`src/rtl/mdu_iter.sv`:
```
// mdu_iter -- iterative multiply/divide unit feeding the HI/LO register pair.
//
// Executes MULT/MULTU (shift-add) and DIV/DIVU (restoring shift-subtract),
// one result bit per cycle, then writes HI/LO with a single-cycle pulse.
//
// Optional build macro:
//   MDU_FAST_MUL_EN  MULT/MULTU form the full product combinationally in PREP
//                    and skip RUN; results are bit-identical to the
//                    iterative build.
//
// Ports:
//   HI_LO_clk  in   clock, all state on posedge
//   HI_LO_rst  in   asynchronous active-high reset
//   start      in   op request, sampled only in IDLE
//   op         in   00 MULT, 01 MULTU, 10 DIV, 11 DIVU
//   rs, rt     in   multiplicand/dividend, multiplier/divisor
//   flush      in   synchronous abort of the op in flight (no write)
//   busy       out  high while an op is in flight (PREP..DONE)
//   done       out  one-cycle completion pulse
//   div_zero   out  with done, divide had rt == 0
//   hi_out     out  product high word / remainder
//   lo_out     out  product low word / quotient
//   hi_w,lo_w  out  HI/LO write enables, coincident with done
module mdu_iter #(
   parameter int unsigned WIDTH = 32,
   parameter int unsigned CNT_W = 6
) (
   input  logic             HI_LO_clk,
   input  logic             HI_LO_rst,
   input  logic             start,
   input  logic [1:0]       op,
   input  logic [WIDTH-1:0] rs,
   input  logic [WIDTH-1:0] rt,
   input  logic             flush,
   output logic             busy,
   output logic             done,
   output logic             div_zero,
   output logic [WIDTH-1:0] hi_out,
   output logic [WIDTH-1:0] lo_out,
   output logic             hi_w,
   output logic             lo_w
);

   typedef enum logic [2:0] {
      IDLE,
      PREP,
      RUN,
      FIX,
      DONE
   } state_t;

   state_t state, state_nx;

   logic [1:0]       op_r;
   logic [WIDTH-1:0] rs_r, rt_r;
   logic [WIDTH-1:0] acc_hi, acc_lo;
   logic [WIDTH-1:0] opnd;
   logic [CNT_W-1:0] cnt;
   logic             q_neg, r_neg, dz, fix_ph;

   logic             is_div, is_sgn, rt_zero;
   logic [WIDTH-1:0] abs_rs, abs_rt;
   logic [WIDTH:0]   mul_sum;
   logic [WIDTH:0]   div_shift, div_diff;

`ifdef MDU_FAST_MUL_EN
   logic [2*WIDTH-1:0] fast_prod;
   assign fast_prod = {{WIDTH{1'b0}}, abs_rs} * {{WIDTH{1'b0}}, abs_rt};
`endif

   // Operand conditioning: magnitudes for signed ops. The most negative value
   // maps onto itself, which is its correct unsigned magnitude.
   always_comb begin
      is_div  = op_r[1];
      is_sgn  = ~op_r[0];
      rt_zero = (rt_r == '0);
      abs_rs  = (is_sgn && rs_r[WIDTH-1]) ? (~rs_r + 1'b1) : rs_r;
      abs_rt  = (is_sgn && rt_r[WIDTH-1]) ? (~rt_r + 1'b1) : rt_r;
   end

   // One iteration of each algorithm.
   // Mult: acc_lo holds the remaining multiplier bits, product shifts in from the top.
   // Div:  acc_lo holds dividend bits shifting out and quotient bits shifting in.
   always_comb begin
      mul_sum   = {1'b0, acc_hi} + (acc_lo[0] ? {1'b0, opnd} : '0);
      div_shift = {acc_hi, acc_lo[WIDTH-1]};
      div_diff  = div_shift - {1'b0, opnd};
   end

   always_ff @(posedge HI_LO_clk or posedge HI_LO_rst) begin
      if (HI_LO_rst) state <= IDLE;
      else           state <= state_nx;
   end

   always_comb begin
      state_nx = state;
      busy     = (state != IDLE);
      done     = 1'b0;
      unique case (state)
         IDLE: if (start) state_nx = PREP;
         PREP: begin
            if (flush)                   state_nx = IDLE;
            else if (is_div && rt_zero)  state_nx = FIX;
`ifdef MDU_FAST_MUL_EN
            else if (!is_div)            state_nx = FIX;
`endif
            else                         state_nx = RUN;
         end
         RUN: begin
            if (flush)                           state_nx = IDLE;
            else if (cnt == CNT_W'(WIDTH - 1))   state_nx = FIX;
         end
         FIX: begin
            if (flush)       state_nx = IDLE;
            else if (fix_ph) state_nx = DONE;
         end
         DONE: begin
            done     = 1'b1;
            state_nx = IDLE;
         end
         default: state_nx = IDLE;
      endcase
      hi_w     = done;
      lo_w     = done;
      div_zero = done & dz;
   end

   always_ff @(posedge HI_LO_clk or posedge HI_LO_rst) begin
      if (HI_LO_rst) begin
         op_r   <= '0;
         rs_r   <= '0;
         rt_r   <= '0;
         acc_hi <= '0;
         acc_lo <= '0;
         opnd   <= '0;
         cnt    <= '0;
         q_neg  <= 1'b0;
         r_neg  <= 1'b0;
         dz     <= 1'b0;
         fix_ph <= 1'b0;
         hi_out <= '0;
         lo_out <= '0;
      end else begin
         unique case (state)
            IDLE: begin
               if (start) begin
                  op_r <= op;
                  rs_r <= rs;
                  rt_r <= rt;
               end
            end
            PREP: begin
               cnt    <= '0;
               fix_ph <= 1'b0;
               dz     <= 1'b0;
               q_neg  <= is_sgn & (rs_r[WIDTH-1] ^ rt_r[WIDTH-1]);
               r_neg  <= is_sgn & is_div & rs_r[WIDTH-1];
               if (is_div) begin
                  if (rt_zero) begin
                     // Raw dividend to HI, all-ones to LO, no sign correction.
                     acc_hi <= rs_r;
                     acc_lo <= '1;
                     dz     <= 1'b1;
                     q_neg  <= 1'b0;
                     r_neg  <= 1'b0;
                  end else begin
                     acc_hi <= '0;
                     acc_lo <= abs_rs;
                     opnd   <= abs_rt;
                  end
               end else begin
`ifdef MDU_FAST_MUL_EN
                  {acc_hi, acc_lo} <= fast_prod;
`else
                  acc_hi <= '0;
                  acc_lo <= abs_rt;
                  opnd   <= abs_rs;
`endif
               end
            end
            RUN: begin
               cnt <= cnt + CNT_W'(1);
               if (is_div) begin
                  if (!div_diff[WIDTH]) begin
                     acc_hi <= div_diff[WIDTH-1:0];
                     acc_lo <= {acc_lo[WIDTH-2:0], 1'b1};
                  end else begin
                     acc_hi <= div_shift[WIDTH-1:0];
                     acc_lo <= {acc_lo[WIDTH-2:0], 1'b0};
                  end
               end else begin
                  {acc_hi, acc_lo} <= {mul_sum, acc_lo[WIDTH-1:1]};
               end
            end
            FIX: begin
               // Two phases: sign correction in place, then the corrected
               // words are registered onto hi_out/lo_out entering DONE.
               if (!fix_ph) begin
                  fix_ph <= 1'b1;
                  if (is_div) begin
                     if (q_neg) acc_lo <= ~acc_lo + 1'b1;
                     if (r_neg) acc_hi <= ~acc_hi + 1'b1;
                  end else if (q_neg) begin
                     {acc_hi, acc_lo} <= ~{acc_hi, acc_lo} + 1'b1;
                  end
               end else if (!flush) begin
                  hi_out <= acc_hi;
                  lo_out <= acc_lo;
               end
            end
            DONE: ;
            default: ;
         endcase
      end
   end

endmodule

```
`config.mk`:
```
export PLATFORM = asap7
export DESIGN_NAME = mdu_iter
export DESIGN_NICKNAME = d
export VERILOG_FILES = /design/src/rtl/mdu_iter.sv
export SDC_FILE = /design/constraint.sdc
export NUM_CORES = 1
export LEC_CHECK = 0
export ABC_AREA = 1
export BUFFER_PORTS_ARGS = -buffer_cell BUFx4_ASAP7_75t_R
export CORE_MARGIN = 1
export CORE_UTILIZATION = 65
export CORNER = BC
export CTS_CLUSTER_DIAMETER = 15
export DETAILED_ROUTE_END_ITERATION = 16
export PLACE_DENSITY = 0.9
export SLEW_MARGIN = 20
export SYNTH_ARGS = -nofsm -noshare
export SYNTH_HDL_FRONTEND = slang
export SYNTH_SLANG_ARGS = --single-unit
```
`constraint.sdc`:
```
# times in ps, capacitances in fF
create_clock -name HI_LO_clk -period 1310 [get_ports HI_LO_clk]
set_input_delay 262 -clock HI_LO_clk [delete_from_list [all_inputs] [get_ports HI_LO_clk]]
set_output_delay 262 -clock HI_LO_clk [all_outputs]
set_load 2 [all_outputs]
```
Yosys cells after proc, flatten, opt, wreduce, memory -nomap -nowiden
Index checks and enable logic that the tools add are counted.
{"block": "word_totals", "input_bits": 70, "regBits": 239, "output_inout_bits": 69}
{"block": "op_classes", "bitwise_logic": 12, "reduce_logical": 15, "addsub": 8, "mux": 40, "eq_ne": 13}
{"cell": "32-bit two-way mux", "n": 20}
{"cell": "32-bit one-hot mux with 3 select lines", "n": 2}
{"cell": "32-bit by 1-bit adder with 32-bit output, second input constant", "n": 4}
{"cell": "32-bit inverter", "n": 4}
{"cell": "64-bit by 1-bit adder with 64-bit output, second input constant", "n": 1}
{"cell": "64-bit inverter", "n": 1}
{"cell": "32-bit by 32-bit adder with 33-bit output", "n": 1}
{"cell": "33-bit by 32-bit subtractor with 33-bit output", "n": 1}
{"cell": "32-bit logical NOT", "n": 1}
{"cell": "3-bit two-way mux", "n": 5}
{"cell": "3-bit != test, second input constant", "n": 4}
{"cell": "3-bit one-hot mux with 4 select lines", "n": 1}
{"cell": "6-bit one-hot mux with 2 select lines", "n": 1}
{"cell": "1-bit two-way mux", "n": 9}
{"cell": "3-bit AND reduction", "n": 3}
{"cell": "2-bit != test, second input constant", "n": 4}
{"cell": "6-bit by 1-bit adder with 6-bit output, second input constant", "n": 1}
{"cell": "3-bit by 2-bit == test with 1-bit output, second input constant", "n": 2}
{"cell": "6-bit by 5-bit == test with 1-bit output, second input constant", "n": 1}
{"cell": "3-bit nonzero test", "n": 2}
{"cell": "1-bit bitwise AND", "n": 4}
{"cell": "2-bit AND reduction", "n": 2}
{"cell": "4-bit AND reduction", "n": 1}
{"cell": "2-bit nonzero test", "n": 2}
{"cell": "other kinds (8)", "n": 11}

Depth between registers and ports, before layout
Gate-level depths: netlist of run 1.
{"block": "logic_depth", "word_depth": 6, "depth_mapped": 17, "ltp_nobuf": 16}

Worst setup path after synthesis of run 1
No wires, ideal clock.
{"block": "synth_timing", "kind": "input-to-reg", "from": "input flush", "to": "register hi_out[4]", "stages": 6, "arrival_ps": 372.5, "path_slack_ps": 922.7, "required_time_ps": 1295.2, "path_cell_list": "INVx1 AND3x1 BUFx2 BUFx2 AND3x1 AO21x1"}
{"block": "synth_via", "elab_chain_len": 2}
{"element": "from (decl)", "line": "34", "rtl": "input logic flush,"}
{"element": "1-bit inverter (no source line)"}
{"element": "3-bit AND reduction (no source line)"}
{"element": "to (signal assigned)", "line": "207", "rtl": "hi_out <= acc_hi;"}
{"element": "to (decl)", "line": "38", "rtl": "output logic [WIDTH-1:0] hi_out,"}
No other way between the ends.
A chain may end at the register's enable or synchronous reset.

Final worst setup path of run 1
{"block": "layout_timing", "from": "register state[2]", "to": "register acc_lo[13]"}
{"block": "layout_via", "elab_chain_len": 3, "word_cells_on_any_way": 8, "cone_classes": "5 x eq/ne; 1 x mux; 2 x reduce/logical"}
{"element": "from (decl)", "line": "52", "rtl": "state_t state, state_nx;"}
{"element": "from (signal assigned)", "line": "92", "rtl": "else state <= state_nx;"}
{"element": "3-bit by 2-bit == test with 1-bit output or 3-bit by 1-bit == test with 1-bit output (tied branches)", "line": "144", "rtl": "unique case (state)"}
{"element": "2-bit != test (no source line) or 3-bit nonzero test (tied branches)"}
{"element": "3-bit AND reduction (no source line)"}
{"element": "to (signal assigned)", "line": "168", "rtl": "acc_lo <= abs_rs;"}
{"element": "to (signal assigned)", "line": "176", "rtl": "acc_lo <= abs_rt;"}
{"element": "to (signal assigned)", "line": "186", "rtl": "acc_lo <= {acc_lo[WIDTH-2:0], 1'b1};"}
{"element": "to (decl)", "line": "56", "rtl": "logic [WIDTH-1:0] acc_hi, acc_lo;"}
Several ways; a longest one is shown, not always the timed one.

==> flow_summary.yaml, run 1 <==
placement:
  numPortBuffers: 138
  hpwl_um: 6480
  gp_congestion: 0.621
timing:
  relSlewSlack_pct: -18.0
  fin_skew_ps: 8.28
  finalHoldViolations: 0
  worst_slew_pin_slew_ps: 378
  rsz0062_at_grt: "false"
  post-route-period-util_pct: 38.4
  finalSetupViolations: 0
  max_freq_ghz: 1.99
  min_period_ps: 503
  slew_violations: 32
  setup_tns_ps: 0
yosys:
  synth-seq-cells: 239
  avgSynthCellArea_um2: 0.119
  yosysSeqAreaShare_pct: 26.9
  ys.flop_type: "DFFASRHQNx1"
  synth_warnings: 1
  synth.area.top_cells: "DFFASRHQNx1 27%, NOR2x1 8.6%, NAND2x1 8.5%"
  async_reset_ff_share_pct: 100
  synth_xor_area_share_pct: 6.47
  synth_cell_types: 50
  yosysTopAreaCell: "DFFASRHQNx1"
  synth_top_area_share_pct: 26.9
  synth_comb_area_leader: "simple AND/OR/NAND/NOR gates"
  synth_simple_gate_area_share_pct: 29.3
  yosys.area_share.adder_pct: 0.199
  syn_area_um2: 337
  netlist_instances: 2835
  synth_compound_gate_area_share_pct: 28.1
worst_setup_path:
  worst_r2r_startpoint: "state[2]"
  critPathRequiredTime_ps: 1361
  r2r_end: "acc_lo[13]"
  critPathBufInv: 3
  worst-setup-path-type: "reg -> reg"
  critPathMaxFanout: 44
  critPathSlowestCell: "INVx1"
  cpPeakStageDelay_ps: 114
  arrival_ps: 554
  crit_path_start: "state[2]"
  endpoint_kind: "register"
  crit_top_cell: "INVx1"
  start_kind: "register"
  reg2reg_depth: 8
  ff2ff_setup_slack_ps: 807
  path_delay_family: "buffers and inverters"
  path_cells: "INVx1 -> NOR2x1 -> INVx1 -> AOI22x1 -> AND2x2 -> INVx1 -> AOI211x1 -> AOI22x1"
clock_network:
  holdBufCountCts: 0
  clk_path_buf_depth: 3
  clock-sinks: 239
  cts_buffers: 15
  path_clk_slew_ps: 15
  cts_setup_buffers: 0
  post_cts_resized: 0
  cts_tree: "done"
  clk_latency_ps: 67
  cts_max_level: 1
  clockRootBuffer: "BUFx8"
min_path:
  hold_depth: 1
  hold_path.class: "reg -> reg"
  whs_endpoint: "cnt[5]"
  min-delay-start: "cnt[5]"
routing:
  firstDrtPassIters: 4
  route.m4.wl_um: 1350
  drtIter0Drc: 758
  top_layer: "M5"
  drt-total-wl_um: 8220
  drc: 0
  avgRoutedWirePerCell_um: 2.51
  via_count: 26500
  antenna_left: 0
  viasPerCell: 8.12
  m2_length_um: 2600
  wl_m3_um: 4050
run_status:
  violations: "slew limit"
  status: "finished, violations left"
final_layout:
  drive_above_1_share_pct: 18.6
  final_common_cell: "INVx1"
  syn2layout_area_growth_pct: 7.24
  mostFrequentLayoutCells: "366 x INVx1, 332 x NOR2x1, 325 x NAND2x1"
  antenna_cells: 0
  fin_nets: 3168
  n_fill_cell: 2457
floorplanning:
  rows: 83
  ios: 139
  die_x_um: 24.8
  initial_core_util_pct: 66.2
  core-area_um2: 508
  die_h_um: 24.8
  die-area_um2: 613
global_route:
  grt_overflow: 0
  track_usage_pct: 15.8
  grt_pass1_wl_um: 12400
  grt_max_degree: 129
  first_global_vias: 23000
job:
  cap_violations: 0
==> metal layers <==
layer  vias up  track usage (%)
M3        2587             32.3
M1        9537                -
M2       14200             37.9
M6           0                0
M4         177             4.02
M7           -                0
M5           0             2.75
==> flip-flops by register name, indices dropped and copies added (netlist names) <==
name    count
acc_hi     32
acc_lo     32
hi_out     32
lo_out     32
opnd       32
rs_r       32
rt_r       32
cnt         6
state       3
op_r        2
dz          1
fix_ph      1
q_neg       1
r_neg       1
==> layout make-up <==
class | instances | area [um^2] | share of cell area (%)
repair buffers | 152 | 15.7 | 4.35
well taps | 166 | 4.84 | 1.34
flip-flops and latches | 239 | 90.6 | 25.1
inverters | 391 | 17.7 | 4.90
tie cells | 239 | 10.5 | 2.90
clock buffers | 20 | 5.06 | 1.40
clock inverters | 5 | 1.01 | 0.279
multi-input cells | 2058 | 216 | 59.7
==> worst max path at each step <==
stage,endpoint,slack (ps),cells past startpoint
after floorplan,acc_hi[0],594,1
after CTS,busy,816,4
after global routing,acc_lo[13],794,8
after global placement,opnd[0],821,4
after detailed placement,rt_r[19],817,4
final,acc_lo[13],807,8
==> synth_stat cells, types with 8 or more instances <==
library cell and count:
INVx1 368, NOR2x1 332, NAND2x1 326, AO21x1 291
DFFASRHQNx1 239, OAI21x1 197, AND3x1 186, AOI21x1 186
BUFx2 109, XOR2x2 98, AND2x2 82, OA21x2 80
XNOR2x2 28, NAND2x2 27, NAND3x1 23, OA211x2 23
AOI211x1 21, NOR2x2 20, AOI22x1 19, AND4x1 18
OAI22x1 18, BUFx3 16, INVx2 16, AO221x1 14
NOR3x1 12, BUFx6f 11, OR4x1 9, XNOR2x1 8
==> cell families (layout without fill, tap and decap cells) <==
| kind of cell | Yosys count | count (layout) |
|---|---|---|
| AO/OA/AOI/OAI | 864 | 864 |
| buffers and inverters | 537 | 568 |
| adder cells (fa/ha/maj) | 4 | 4 |
| AND/OR/NAND/NOR | 1055 | 1055 |
| other | 1 | 239 |
| flip-flops | 239 | 239 |
| XOR/XNOR | 135 | 135 |
==> through the flow <==
| stage | utilization (%) | area, um^2 | setup WS, ps | std cells | hold WS, ps |
|---|---|---|---|---|---|
| final | 71.0 | 361 | 807 | 3270 | 38.6 |
| after global routing | 71.0 | 361 | 794 | 3270 | 39.2 |
| after CTS | 71.0 | 361 | 816 | 3269 | 38.7 |
| after detailed placement | 69.8 | 355 | 817 | 3244 | 38.6 |
| after global placement | 69.8 | 355 | 821 | 3244 | 37.1 |
| after floorplan | - | 347 | 594 | 3073 | 36.2 |
Power of run 1 is left out: the tool's default activity adds up to more than one toggle a clock period on the data nets, which glitch-free logic cannot reach.
==> run 2, diff against run 1 <==
Settings changed: CORE_UTILIZATION 65 to 57, PLACE_DENSITY 0.9 to 0.84.
Clock period 1310 ps to 460 ps, I/O delays scaled along.
==> flow_summary.yaml, run 2 (same netlist as run 1, synthesis figures left out) <==
clock_network:
  post_cts_resized: 0
  cts_tree: "done"
  cts_buffers: 16
  cts_max_level: 1
  clockRootBuffer: "BUFx8"
  path_clk_slew_ps: 16
  cts_setup_buffers: 0
  clock-sinks: 239
  clk_latency_ps: 68
  holdBufCountCts: 0
  clk_path_buf_depth: 3
worst_setup_path:
  reg2reg_depth: 6
  start_kind: "register"
  critPathMaxFanout: 117
  endpoint_kind: "register"
  ff2ff_setup_slack_ps: 69
  r2r_end: "acc_hi[2]"
  crit_path_start: "op_r[1]"
  worst_r2r_startpoint: "op_r[1]"
  arrival_ps: 440
  critPathRequiredTime_ps: 509
  worst-setup-path-type: "reg -> reg"
routing:
  drc: 0
  drtIter0Drc: 632
  m2_length_um: 2780
  viasPerCell: 8.04
  antenna_left: 0
  wl_m3_um: 4200
  via_count: 26600
  avgRoutedWirePerCell_um: 2.56
  firstDrtPassIters: 4
  route.m4.wl_um: 1240
  drt-total-wl_um: 8460
placement:
  place_ws_ps: 86.5
  hpwl_um: 6690
  numPortBuffers: 138
  place_area_um2: 357
  gp_congestion: 0.662
global_route:
  track_usage_pct: 14.3
  top_usage_layer: "M2"
  grtUsagem3_pct: 29.6
  grtUsagem4_pct: 3.61
  grt_overflow: 0
  grt_pass1_wl_um: 12700
  grt_max_degree: 121
  use_m2_pct: 33.7
  first_global_vias: 23300
final_layout:
  drive_above_1_share_pct: 19.2
  fin_nets: 3189
  final_common_cell: "INVx1"
  mostFrequentLayoutCells: "366 x INVx1, 332 x NOR2x1, 325 x NAND2x1"
  fin_area_um2: 365
  antenna_cells: 0
  syn2layout_area_growth_pct: 8.30
  ff_latch_area_um2: 90.6
  multi_input_area_um2: 216
  n_fill_cell: 2925
timing:
  relSlewSlack_pct: 28.2
  finalSetupViolations: 0
  rsz0062_at_grt: "false"
  max_freq_ghz: 2.56
  finalHoldViolations: 0
  slew_violations: 0
  fin_skew_ps: 6.92
  setup_tns_ps: 0
  fin_hold_ws_ps: 29.1
  timing.final.ws_setup_ps: 69.0
  worst_slew_pin_slew_ps: 230
  min_period_ps: 391
  post-route-period-util_pct: 85.0
floorplanning:
  die-area_um2: 692
  die_h_um: 26.3
  rows: 89
  initial_core_util_pct: 57.8
  core-area_um2: 583
  die_x_um: 26.3
  ios: 139
run_status:
  status: "complete, no violations"
min_path:
  hold_path.class: "in -> async"
job:
  cap_violations: 0
## run 2: cell types whose count changed in the layout (fill, tap and decap cells not counted), moves of 2 or more
cell and change:
BUFx8 +2, INVx4 +2, INVx3 -4, INVx5 +2
BUFx6f +5, BUFx16f +3, BUFx3 +14
## run 2: routing by layer
| layer | part of all wire (%) | vias up |
|---|---|---|
| M7 | 0 | - |
| M6 | 0.047 | 0 |
| M5 | 2.9 | 4 |
| M4 | 15 | 202 |
| M3 | 50 | 2290 |
| M2 | 33 | 14500 |
| M1 | - | 9578 |
## run 2: metrics by stage
step	utilization, %	std cells
6_report	62.6	3305
5_1_grt	62.6	3305
4_1_cts	62.5	3303
3_5_place_dp	61.3	3275
3_3_place_gp	61.3	3275
2_1_floorplan	-	3073
## run 2: worst max-delay path by stage
| stage | to | slack [ps] |
|---|---|---|
| 2_1_floorplan | acc_hi[0] | 145 |
| 3_3_place_gp | acc_hi[2] | 91 |
| 3_5_place_dp | acc_hi[2] | 87 |
| 4_1_cts | acc_hi[2] | 83 |
| 5_1_grt | acc_hi[2] | 66 |
| 6_report | acc_hi[2] | 69 |
## run 2: worst max-delay path, stage by stage (launching register included)
cell         delay, ps
DFFASRHQNx1         51
BUFx6f              50
AO21x1              36
AND2x2              43
INVx2               80
AOI221x1            30
AOI22x1             17
## run 2: cell type report
| class | instances | area share (%) |
|---|---|---|
| multi-input combinational | 2058 | 59.1 |
| sequential | 239 | 24.9 |
| timing repair buffer | 172 | 4.94 |
| inverter | 391 | 4.86 |
| tie | 239 | 2.87 |
| clock buffer | 23 | 1.64 |
| tap | 178 | 1.42 |
| clock inverter | 5 | 0.276 |
Power of run 2 is left out for the same reason.
